[config.mk]
export PLATFORM = ihp-sg13g2
export DESIGN_NAME = ucode_checkpoint_monitor_flat
export DESIGN_NICKNAME = d
export VERILOG_FILES = /design/src/rtl/ucode_checkpoint_monitor_if.sv /design/src/rtl/ucode_checkpoint_monitor.sv /design/src/flat_wrapper.sv
export SDC_FILE = /design/constraint.sdc
export NUM_CORES = 2
export LEC_CHECK = 0
export ABC_AREA = 1
export BUFFER_PORTS_ARGS = -buffer_cell sg13g2_buf_2
export CORE_UTILIZATION = 60
export CTS_CLUSTER_SIZE = 6
export DETAILED_ROUTE_END_ITERATION = 12
export PLACE_DENSITY = 0.85
export SLEW_MARGIN = 20
export SYNTH_ARGS = -nofsm -noshare
export SYNTH_HDL_FRONTEND = slang
export SYNTH_SLANG_ARGS = --single-unit
[constraint.sdc]
create_clock -name clk -period 16.75 [get_ports clk]
set_input_delay 3.35 -clock clk [delete_from_list [all_inputs] [get_ports clk]]
set_output_delay 3.35 -clock clk [all_outputs]
set_load 0.05 [all_outputs]
[src/rtl/ucode_checkpoint_monitor_if.sv]
// Bundle of the checkpoint monitor's configuration, retire-stream and result signals.
// Latency: none (wiring only); the monitor registers every result it drives.
// Backpressure: none; result pulses are single-cycle and must be consumed when seen.
interface ucode_checkpoint_monitor_if #(
  parameter int PC_W    = 12,
  parameter int ENTRIES = 16,
  parameter int FAILS   = 4,
  parameter int CNT_W   = 16,
  parameter int LIMIT_W = 32
);
  // control and table loading
  logic                       start;
  logic                       cfg_we;
  logic [$clog2(ENTRIES)-1:0] cfg_idx;
  logic [1:0]                 cfg_kind;
  logic [PC_W-1:0]            cfg_from;
  logic [PC_W-1:0]            cfg_to;
  logic [PC_W-1:0]            cfg_target;
  logic                       fail_we;
  logic [$clog2(FAILS)-1:0]   fail_idx;
  logic [PC_W-1:0]            fail_addr;
  logic [LIMIT_W-1:0]         limit;
  // retire stream from the core
  logic                       retire;
  logic [PC_W-1:0]            pc_x;
  logic [PC_W-1:0]            pc_f;
  logic                       cont_pe;
  logic [PC_W-1:0]            cont_addr;
  // results
  logic                       redirect_valid;
  logic [PC_W-1:0]            redirect_addr;
  logic                       pass_valid;
  logic [$clog2(ENTRIES)-1:0] pass_idx;
  logic [ENTRIES-1:0]         hits;
  logic [CNT_W-1:0]           pass_count;
  logic [2:0]                 status;
  logic                       done;

  // Driver side: test harness / core wrapper
  modport master (
    output start, cfg_we, cfg_idx, cfg_kind, cfg_from, cfg_to, cfg_target,
    output fail_we, fail_idx, fail_addr, limit,
    output retire, pc_x, pc_f, cont_pe, cont_addr,
    input  redirect_valid, redirect_addr, pass_valid, pass_idx,
    input  hits, pass_count, status, done
  );

  // Monitor side
  modport slave (
    input  start, cfg_we, cfg_idx, cfg_kind, cfg_from, cfg_to, cfg_target,
    input  fail_we, fail_idx, fail_addr, limit,
    input  retire, pc_x, pc_f, cont_pe, cont_addr,
    output redirect_valid, redirect_addr, pass_valid, pass_idx,
    output hits, pass_count, status, done
  );
endinterface

[src/rtl/ucode_checkpoint_monitor.sv]
// Microcode self-test checkpoint monitor: pass/skip/end/fail table plus optional watchdog (UCODE_MON_WATCHDOG_EN).
// Latency: every result is registered, visible one cycle after the retire that caused it.
// Backpressure: none; redirect/pass pulses last one cycle, table writes are dropped while running.
module ucode_checkpoint_monitor #(
  parameter int PC_W    = 12,
  parameter int ENTRIES = 16,
  parameter int FAILS   = 4,
  parameter int CNT_W   = 16,
  parameter int LIMIT_W = 32
) (
  input logic                        clk,
  input logic                        reset,
  ucode_checkpoint_monitor_if.slave  bus
);

  localparam int IDX_W = $clog2(ENTRIES);

  localparam logic [2:0] ST_IDLE    = 3'd0;
  localparam logic [2:0] ST_RUN     = 3'd1;
  localparam logic [2:0] ST_PASS    = 3'd2;
  localparam logic [2:0] ST_FAIL    = 3'd3;
  localparam logic [2:0] ST_TIMEOUT = 3'd4;

  localparam logic [1:0] K_OFF  = 2'd0;
  localparam logic [1:0] K_PASS = 2'd1;
  localparam logic [1:0] K_SKIP = 2'd2;
  localparam logic [1:0] K_END  = 2'd3;

  localparam logic [CNT_W-1:0] CNT_ONE = {{(CNT_W-1){1'b0}}, 1'b1};

  // checkpoint table and fail labels
  logic [1:0]      kind_q   [ENTRIES];
  logic [PC_W-1:0] from_q   [ENTRIES];
  logic [PC_W-1:0] to_q     [ENTRIES];
  logic [PC_W-1:0] target_q [ENTRIES];
  logic [FAILS-1:0] fail_vld_q;
  logic [PC_W-1:0]  fail_addr_q [FAILS];

  // run state and registered outputs
  logic [2:0]         state_q, state_d;
  logic               done_q, done_d;
  logic [ENTRIES-1:0] hits_q, hits_d;
  logic [CNT_W-1:0]   cnt_q, cnt_d;
  logic               rv_q, rv_d;
  logic [PC_W-1:0]    raddr_q, raddr_d;
  logic               pv_q, pv_d;
  logic [IDX_W-1:0]   pidx_q, pidx_d;

  // match results
  logic               fail_hit;
  logic               end_hit;
  logic               skip_hit;
  logic [PC_W-1:0]    skip_tgt;
  logic [ENTRIES-1:0] pass_match;
  logic [ENTRIES-1:0] new_hits;
  logic [IDX_W-1:0]   first_idx;
  logic [CNT_W-1:0]   cnt_sat;
  logic               wdog_fire;
  logic               cfg_ok;

  // The table is frozen while a run is in progress so matches stay stable.
  assign cfg_ok = (state_q != ST_RUN);

  // Table and fail-slot storage; reset wipes the whole table.
  always_ff @(posedge clk) begin
    if (reset) begin
      for (int i = 0; i < ENTRIES; i++) begin
        kind_q[i]   <= K_OFF;
        from_q[i]   <= '0;
        to_q[i]     <= '0;
        target_q[i] <= '0;
      end
      fail_vld_q <= '0;
      for (int f = 0; f < FAILS; f++) begin
        fail_addr_q[f] <= '0;
      end
    end else begin
      if (cfg_ok && bus.cfg_we) begin
        kind_q[bus.cfg_idx]   <= bus.cfg_kind;
        from_q[bus.cfg_idx]   <= bus.cfg_from;
        to_q[bus.cfg_idx]     <= bus.cfg_to;
        target_q[bus.cfg_idx] <= bus.cfg_target;
      end
      if (cfg_ok && bus.fail_we) begin
        fail_vld_q[bus.fail_idx]  <= 1'b1;
        fail_addr_q[bus.fail_idx] <= bus.fail_addr;
      end
    end
  end

  // Compare the retiring instruction against every fail slot and table entry.
  always_comb begin
    fail_hit   = 1'b0;
    end_hit    = 1'b0;
    skip_hit   = 1'b0;
    skip_tgt   = '0;
    pass_match = '0;
    for (int f = 0; f < FAILS; f++) begin
      if (fail_vld_q[f] && (fail_addr_q[f] == bus.pc_x)) fail_hit = 1'b1;
    end
    // descending scan so the lowest matching skip entry is the one left standing
    for (int i = ENTRIES - 1; i >= 0; i--) begin
      if ((kind_q[i] == K_END) && (from_q[i] == bus.pc_x)) end_hit = 1'b1;
      if ((kind_q[i] == K_SKIP) && (from_q[i] == bus.pc_x) && (to_q[i] == bus.pc_f)) begin
        skip_hit = 1'b1;
        skip_tgt = target_q[i];
      end
      pass_match[i] = (kind_q[i] == K_PASS) && bus.cont_pe && (bus.cont_addr == from_q[i]);
    end
  end

  assign new_hits = pass_match & ~hits_q;

  // Lowest newly hit entry and the saturating count of newly hit entries.
  always_comb begin
    first_idx = '0;
    cnt_sat   = cnt_q;
    for (int i = ENTRIES - 1; i >= 0; i--) begin
      if (new_hits[i]) first_idx = IDX_W'(i);
    end
    for (int i = 0; i < ENTRIES; i++) begin
      if (new_hits[i] && (cnt_sat != {CNT_W{1'b1}})) cnt_sat = cnt_sat + CNT_ONE;
    end
  end

`ifdef UCODE_MON_WATCHDOG_EN
  localparam logic [LIMIT_W-1:0] LIMIT_ONE = {{(LIMIT_W-1){1'b0}}, 1'b1};
  logic [LIMIT_W-1:0] wdog_q, wdog_d;

  assign wdog_fire = (bus.limit != '0) && (wdog_q == bus.limit - LIMIT_ONE);

  // Watchdog counts every cycle spent in RUN, restarting from zero on arm.
  always_comb begin
    wdog_d = wdog_q;
    if (state_q == ST_RUN) begin
      wdog_d = wdog_q + LIMIT_ONE;
    end else if (bus.start) begin
      wdog_d = '0;
    end
  end

  // Watchdog counter register.
  always_ff @(posedge clk) begin
    if (reset) wdog_q <= '0;
    else       wdog_q <= wdog_d;
  end
`else
  logic unused_limit;
  assign unused_limit = ^bus.limit;
  assign wdog_fire    = 1'b0;
`endif

  // Run-state sequencing and event selection for each retire.
  always_comb begin
    state_d = state_q;
    hits_d  = hits_q;
    cnt_d   = cnt_q;
    rv_d    = 1'b0;
    raddr_d = raddr_q;
    pv_d    = 1'b0;
    pidx_d  = pidx_q;
    if (state_q == ST_RUN) begin
      if (bus.retire) begin
        if (fail_hit) begin
          state_d = ST_FAIL;
        end else if (end_hit) begin
          state_d = ST_PASS;
        end else begin
          // a retire right after a redirect still carries the pre-jump pc_f
          if (skip_hit && !rv_q) begin
            rv_d    = 1'b1;
            raddr_d = skip_tgt;
          end
          if (|new_hits) begin
            hits_d = hits_q | new_hits;
            pv_d   = 1'b1;
            pidx_d = first_idx;
            cnt_d  = cnt_sat;
          end
        end
      end
      if ((state_d == ST_RUN) && wdog_fire) state_d = ST_TIMEOUT;
    end else if (bus.start) begin
      state_d = ST_RUN;
      hits_d  = '0;
      cnt_d   = '0;
    end
    done_d = (state_d == ST_PASS) || (state_d == ST_FAIL) || (state_d == ST_TIMEOUT);
  end

  // Registered run state and outputs.
  always_ff @(posedge clk) begin
    if (reset) begin
      state_q <= ST_IDLE;
      done_q  <= 1'b0;
      hits_q  <= '0;
      cnt_q   <= '0;
      rv_q    <= 1'b0;
      raddr_q <= '0;
      pv_q    <= 1'b0;
      pidx_q  <= '0;
    end else begin
      state_q <= state_d;
      done_q  <= done_d;
      hits_q  <= hits_d;
      cnt_q   <= cnt_d;
      rv_q    <= rv_d;
      raddr_q <= raddr_d;
      pv_q    <= pv_d;
      pidx_q  <= pidx_d;
    end
  end

  assign bus.redirect_valid = rv_q;
  assign bus.redirect_addr  = raddr_q;
  assign bus.pass_valid     = pv_q;
  assign bus.pass_idx       = pidx_q;
  assign bus.hits           = hits_q;
  assign bus.pass_count     = cnt_q;
  assign bus.status         = state_q;
  assign bus.done           = done_q;

endmodule

[src/flat_wrapper.sv]
// flat-port wrapper written by rule: the top's interface ports become plain ports
module ucode_checkpoint_monitor_flat 
#(
  parameter int PC_W    = 12,
  parameter int ENTRIES = 16,
  parameter int FAILS   = 4,
  parameter int CNT_W   = 16,
  parameter int LIMIT_W = 32
)
  (clk, reset, bus_start, bus_cfg_we, bus_cfg_idx, bus_cfg_kind, bus_cfg_from, bus_cfg_to, bus_cfg_target, bus_fail_we, bus_fail_idx, bus_fail_addr, bus_limit, bus_retire, bus_pc_x, bus_pc_f, bus_cont_pe, bus_cont_addr, bus_redirect_valid, bus_redirect_addr, bus_pass_valid, bus_pass_idx, bus_hits, bus_pass_count, bus_status, bus_done);
  ucode_checkpoint_monitor_if #(.PC_W(PC_W), .ENTRIES(ENTRIES), .FAILS(FAILS), .CNT_W(CNT_W), .LIMIT_W(LIMIT_W)) bus_i ();
  input logic clk;
  input logic reset;
  input wire logic [$bits(bus_i.start)-1:0] bus_start;
  input wire logic [$bits(bus_i.cfg_we)-1:0] bus_cfg_we;
  input wire logic [$bits(bus_i.cfg_idx)-1:0] bus_cfg_idx;
  input wire logic [$bits(bus_i.cfg_kind)-1:0] bus_cfg_kind;
  input wire logic [$bits(bus_i.cfg_from)-1:0] bus_cfg_from;
  input wire logic [$bits(bus_i.cfg_to)-1:0] bus_cfg_to;
  input wire logic [$bits(bus_i.cfg_target)-1:0] bus_cfg_target;
  input wire logic [$bits(bus_i.fail_we)-1:0] bus_fail_we;
  input wire logic [$bits(bus_i.fail_idx)-1:0] bus_fail_idx;
  input wire logic [$bits(bus_i.fail_addr)-1:0] bus_fail_addr;
  input wire logic [$bits(bus_i.limit)-1:0] bus_limit;
  input wire logic [$bits(bus_i.retire)-1:0] bus_retire;
  input wire logic [$bits(bus_i.pc_x)-1:0] bus_pc_x;
  input wire logic [$bits(bus_i.pc_f)-1:0] bus_pc_f;
  input wire logic [$bits(bus_i.cont_pe)-1:0] bus_cont_pe;
  input wire logic [$bits(bus_i.cont_addr)-1:0] bus_cont_addr;
  output wire logic [$bits(bus_i.redirect_valid)-1:0] bus_redirect_valid;
  output wire logic [$bits(bus_i.redirect_addr)-1:0] bus_redirect_addr;
  output wire logic [$bits(bus_i.pass_valid)-1:0] bus_pass_valid;
  output wire logic [$bits(bus_i.pass_idx)-1:0] bus_pass_idx;
  output wire logic [$bits(bus_i.hits)-1:0] bus_hits;
  output wire logic [$bits(bus_i.pass_count)-1:0] bus_pass_count;
  output wire logic [$bits(bus_i.status)-1:0] bus_status;
  output wire logic [$bits(bus_i.done)-1:0] bus_done;
  assign bus_i.start = bus_start;
  assign bus_i.cfg_we = bus_cfg_we;
  assign bus_i.cfg_idx = bus_cfg_idx;
  assign bus_i.cfg_kind = bus_cfg_kind;
  assign bus_i.cfg_from = bus_cfg_from;
  assign bus_i.cfg_to = bus_cfg_to;
  assign bus_i.cfg_target = bus_cfg_target;
  assign bus_i.fail_we = bus_fail_we;
  assign bus_i.fail_idx = bus_fail_idx;
  assign bus_i.fail_addr = bus_fail_addr;
  assign bus_i.limit = bus_limit;
  assign bus_i.retire = bus_retire;
  assign bus_i.pc_x = bus_pc_x;
  assign bus_i.pc_f = bus_pc_f;
  assign bus_i.cont_pe = bus_cont_pe;
  assign bus_i.cont_addr = bus_cont_addr;
  assign bus_redirect_valid = bus_i.redirect_valid;
  assign bus_redirect_addr = bus_i.redirect_addr;
  assign bus_pass_valid = bus_i.pass_valid;
  assign bus_pass_idx = bus_i.pass_idx;
  assign bus_hits = bus_i.hits;
  assign bus_pass_count = bus_i.pass_count;
  assign bus_status = bus_i.status;
  assign bus_done = bus_i.done;
  ucode_checkpoint_monitor #(.PC_W(PC_W), .ENTRIES(ENTRIES), .FAILS(FAILS), .CNT_W(CNT_W), .LIMIT_W(LIMIT_W)) u_core (.clk(clk), .reset(reset), .bus(bus_i));
endmodule
Word level (Yosys, flattened, before mapping) --
Memory sizes are Yosys's and may differ from the RTL's. Index checks and enable logic that the tools add are counted.
Storage, ports and cells: bits in registers 58, latch bits 0, memory bits (writable) 656, ROM bits 0, input bits 131, output and inout bits 54, word-level logic and storage cells 410, memories 5
Memory list:
- u_core.from_q | words 16, bits a word 12, read ports 16, clocked after Yosys merged registers in 0, write ports 16, RTL line ucode_checkpoint_monitor.sv:33 | logic [PC_W-1:0] from_q [ENTRIES];
- u_core.target_q | words 16, bits a word 12, read ports 16, clocked after Yosys merged registers in 0, write ports 16, RTL line ucode_checkpoint_monitor.sv:35 | logic [PC_W-1:0] target_q [ENTRIES];
- u_core.to_q | words 16, bits a word 12, read ports 16, clocked after Yosys merged registers in 0, write ports 16, RTL line ucode_checkpoint_monitor.sv:34 | logic [PC_W-1:0] to_q [ENTRIES];
- u_core.fail_addr_q | words 4, bits a word 12, read ports 4, clocked after Yosys merged registers in 0, write ports 4, RTL line ucode_checkpoint_monitor.sv:37 | logic [PC_W-1:0] fail_addr_q [FAILS];
- u_core.kind_q | words 16, bits a word 2, read ports 16, clocked after Yosys merged registers in 0, write ports 16, RTL line ucode_checkpoint_monitor.sv:32 | logic [1:0] kind_q [ENTRIES];
Cells by class: add/subtract/negate cells 16, $mul 0, divide/modulo/power cells 0, order comparisons 2, eq/ne operators 125, shift-type cells 0, muxes and demuxes 127, bitwise gates (word level) 8, reductions and logical operators 118
Operators by type and width (count):
- $eq A12 B12 Y1 | 52
- $mux W16 | 27
- $add A16 B1 Y16 const B | 16
- $ne A16 B16 Y1 const B | 16
- $mux W12 | 20
- $logic_and A1 B1 Y1 | 104
- $mux W4 | 20
- $eq A2 B2 Y1 const B | 32
- $mux W1 | 52
- $reduce_or A12 Y1 | 4
- $eq A2 B1 Y1 const B | 16
- $and A16 B16 Y16 | 1
- $not A16 Y16 | 1
- $or A16 B16 Y16 | 1
- $reduce_or A16 Y1 | 1
- $mux W3 | 5
- $reduce_and A5 Y1 | 3
- $ne A2 B2 Y1 const B | 4
- $eq A3 B2 Y1 const B | 2
- $reduce_or A5 Y1 | 1
- $mux W2 | 2
- $not A1 Y1 | 4
- $or A4 B4 Y4 | 1
- $eq A3 B1 Y1 const B | 1
- other kinds (9) | 10

Logic depth before layout (Yosys ltp) --
An unclocked memory read counts as a cell.
word-level depth 57, gate-level depth with buffers 154, gate-level depth less buffers 139

Worst setup path before layout --
No wires, ideal clock.
kind input to register, from in bus_cont_addr[11], to reg u_core.cnt_q[14] (netlist: u_core.bus.pass_count[14]), setup time 0.124 ns, data arrival time 14.174 ns, required time 16.626 ns, path slack 2.451 ns, stages on the path 136, path buffers 24, cells stage by stage buf_8 inv_2 buf_4 nand2_1 nand2_2 inv_1 nand4_1 nor2_1 nand3_1 buf_2 nand2b_2 nand2_2 nor2_2 buf_8 nor2b_2 nand2_2 buf_8 nand3_1 [... 100 more ...] nand2_2 nor2_2 nand2_2 nor2_2 nand2_2 nand3_1 buf_4 nand2_2 nor2_1 nand2_2 nor2_2 inv_2 nor3_2 nand4_1 nand2_2 xnor2_1 nand2_2 a21oi_2
Between the ends: word-level cells in the longest chain between the ends 55, elaborated cells between the ends (all ways) 103, classes of those cells add/sub (15); eq/ne (32); mux (21); bitwise (1); reduce/logical (34)
RTL lines:
- start: declaration | RTL line flat_wrapper.sv:29 | input wire logic [$bits(bus_i.cont_addr)-1:0] bus_cont_addr;
- $eq A12 B12 Y1 | RTL line ucode_checkpoint_monitor.sv:108 | pass_match[i] = (kind_q[i] == K_PASS) && bus.cont_pe && (bus.cont_addr == from_q[i]);
- $logic_and A1 B1 Y1 | RTL line ucode_checkpoint_monitor.sv:108
- $and A16 B16 Y16 (*) | RTL line ucode_checkpoint_monitor.sv:112 | assign new_hits = pass_match & ~hits_q;
- parallel branches: the longest is 52 deep, another holds $add A16 B1 Y16
- end signal: assignment | RTL line ucode_checkpoint_monitor.sv:206 | cnt_q <= cnt_d;
- end: declaration | RTL line ucode_checkpoint_monitor.sv:43 | logic [CNT_W-1:0] cnt_q, cnt_d;
Mark *: on every way between the ends. The select of a mux whose other input is x is not followed. A chain may end at the register's enable or synchronous reset.

Worst setup path in the final report --
from in bus_cont_addr[5], to reg u_core.cnt_q[4] (netlist: u_core.bus.pass_count[4])
The elaborated chain is that of the path after synthesis.

==> results_dict.tcl <==
set metrics [dict create \
    outcome "finished, violations left" \
    violations "fanout limit" \
    die_x_um 410 \
    ios 185 \
    globalplace.congestion 0.610 \
    antenna_found_initial 1 \
    place_inst 7126 \
    clock-sinks 714 \
    avgSynthCellArea_um2 13.3 \
    intPower_uw 3920 \
    grt_pass1_vias 44923 \
    final_common_cell "nand2_1" \
    synthFlopType "dfrbpq_1" \
    critPathArrivalTime_ns 16.17 \
    wl_per_cell_um 31.2 \
    yosys_warnings 1 \
    worstSetupPathType "input port to register" \
    vias 49062 \
    postRouteAntennaNets 0 \
    cts_root_buf "buf_16" \
    fmax_mhz 62.9 \
    fin_cells 7381 \
    insertion_delay_ns 0.41 \
    io_buffers 152 \
    clkPwrFrac_pct 45.8 \
    maxSlewHeadroom_pct 52.5 \
    p_comb_share_pct 4.7 \
    drive_gt1_share_pct 7.53 \
    dp_hpwl_um 175000 \
    syn-instance-count 6359 \
    core_um2 139000 \
    slowest_delay_ns 0.24 \
    p_leak_uw 3.09 \
    switchingPower_uw 816 \
    synth_area_um2 84400 \
    drt-total-wl_um 231000 \
    yosysSeqAreaShare_pct 41.5 \
    drc 0 \
    pre_cts_ws_ns 0.000187 \
    max-clock-path-buffers 4 \
    viasPerCell 6.65 \
    powerDensity_nw_per_um2 48.2 \
    fin_crit_ns 15.90 \
    hold_class "register to register" \
    grtUsageTotal_pct 17.2 \
    drv_fanout 1 \
    wl_metal4_um 32100 \
    drv_slew 0 \
    drt_iter0_drc 4688 \
    seqPwrFrac_pct 49.4 \
    metal2Wirelength_um 104000 \
    postPlaceCellArea_um2 89700 \
    most-common-layout-cells "nand2_1 (1175), o21ai_1 (811), dfrbpq_1 (714), tiehi (714), inv_1 (630)" \
    tapCellCount 0 \
    overflow 0 \
    tritoncts "done" \
    cts.clk_slew.worst_paths_ns 0.03 \
    fin_util_pct 71.0 \
    start_util_pct 60.8 \
    period_share_pct 95.0 \
    dieHeight_um 410 \
    rows 98 \
    cts_hold_repair.buffers 0 \
    fin_area_um2 98500 \
    skew_ns 0.0233 \
    drv_cap 0 \
    finalHoldViolCount 0 \
    grt_pass1_wl_um 336000 \
    max-vdd-ir-drop_v 0.00154 \
    numCtsBuffers 168 \
    cp-end-kind "register" \
    worstMarginPinSlew_ns 1.19 \
    grt_max_degree 17 \
    layout_setup_ws_ns 0.845 \
    switching_share_pct 17.2 \
    required_ns 17.02 \
    area_growth_pct 16.7 \
    dr_wl_metal3_um 92600 \
    final_nets 7505 \
    diodes 0 \
    dieArea_um2 168000 \
    crit_path_start_kind "input port" \
    htreeDepth 5 \
    firstDrtPassIters 5 \
    synth.distinct_cells 40 \
    nFillCells 6427 \
    ys_ff_latch 714 \
    cp_slowest_cell "nand4_1" \
    worstPathMaxFanout 8 \
    setup_viol 0 \
]
[worst max-delay path, delay by kind of cell]
kind / cells / cell delay, ns
AO/OA/AOI/OAI: 2 / 0.23
XOR/XNOR: 4 / 0.70
buffers and inverters: 14 / 1.51
AND/OR/NAND/NOR: 98 / 10.36
[timing repair]
action,in CTS,in global routing
endpoints found under the setup margin,0,16
setup buffers,0,78
resized for setup,0,29
[state kept, by name, indices dropped and copies added, names as in the netlist]
name	cells
u_core.bus.status	3
u_core.bus.done	1
u_core.fail_addr_q	48
u_core.bus.hits	16
u_core.kind_q	32
u_core.to_q	192
u_core.bus.pass_valid	1
u_core.bus.redirect_valid	1
u_core.bus.pass_idx	4
u_core.target_q	192
u_core.bus.pass_count	16
u_core.bus.redirect_addr	12
u_core.fail_vld_q	4
u_core.from_q	192
[worst paths after layout]
check                            from                       end  slack (ns)  depth (start not counted)
max                  bus_cont_addr[5]  u_core.bus.pass_count[4]        0.85                        118
max reg2reg  u_core.bus.pass_count[4]  u_core.bus.pass_count[4]        3.69                        117
min reg2reg    u_core.target_q[12][2]    u_core.target_q[12][2]        0.29                          2
min            u_core.target_q[12][2]    u_core.target_q[12][2]        0.29                          2
[power groups by stage]
| stage | logic (µW) | clock network (µW) | registers, µW |
|---|---|---|---|
| 2_1_floorplan | 135 | 0 | 2360 |
| 3_3_place_gp | 202 | 0 | 2360 |
| 3_5_place_dp | 208 | 0 | 2360 |
| 4_1_cts | 211 | 2160 | 2340 |
| 5_1_grt | 239 | 2230 | 2350 |
| 6_report | 224 | 2170 | 2340 |
[synthesized netlist by cell type, types with 5 or more instances]
library cell	count	area, µm²
nand2_1	1180	8560
o21ai_1	811	7360
dfrbpq_1	714	35000
inv_1	632	3440
nor2_1	493	3580
buf_1	464	3370
nand3_1	279	2530
xnor2_1	275	3990
nand4_1	222	2420
a21oi_1	148	1340
nor4_1	138	1500
nand2b_1	132	1200
nor3_1	131	1190
nor2b_1	112	1020
a22oi_1	110	1190
xor2_1	100	1450
a221oi_1	78	1130
nand2_2	73	795
nor2_2	49	533
buf_2	37	336
buf_4	25	363
nand3b_1	23	292
and2_1	19	172
nor3_2	18	294
nor2b_2	15	191
buf_8	13	307
inv_2	13	94.3
a21o_1	9	114
a21oi_2	7	102
or2_1	7	63.5
and3_1	6	76.2
or4_1	6	87.1
nand2b_2	5	72.6
[kinds of logic after synthesis]
family	after synthesis	synth area share, %
AO/OA/AOI/OAI	1163	13.3
XOR/XNOR	375	6.45
buffers and inverters	1190	9.50
flip-flops	714	41.5
other	1	0.00860
AND/OR/NAND/NOR	2916	29.3
[metrics by stage]
step | hold slack (ns) | total power [µW] | TNS (ns)
finish | 0.285 | 4740 | 0
floorplan | 0.266 | 2490 | 0
global route | 0.298 | 4820 | -3.25
global placement | 0.275 | 2560 | 0
detailed placement | 0.279 | 2570 | 0
CTS | 0.286 | 4720 | 0
[area by class of cell]
cell class	count	area [µm²]	share of cell area, %
tie	714	5180	5.26
multi-input combinational	4454	41500	42.1
clock buffer	177	8030	8.15
inverter	650	3600	3.66
sequential	714	35000	35.5
timing repair buffer	672	5200	5.28
[per-layer routing]
metal | vias to the layer above | part of all wire (%) | track usage, %
Metal4 | 162 | 14 | 3.24
Metal3 | 3904 | 40 | 25.2
Metal2 | 22236 | 45 | 41.8
Metal1 | 22760 | - | -
Metal5 | - | 0.84 | 0.261
Note: power is estimated with default switching activity, not from simulation.
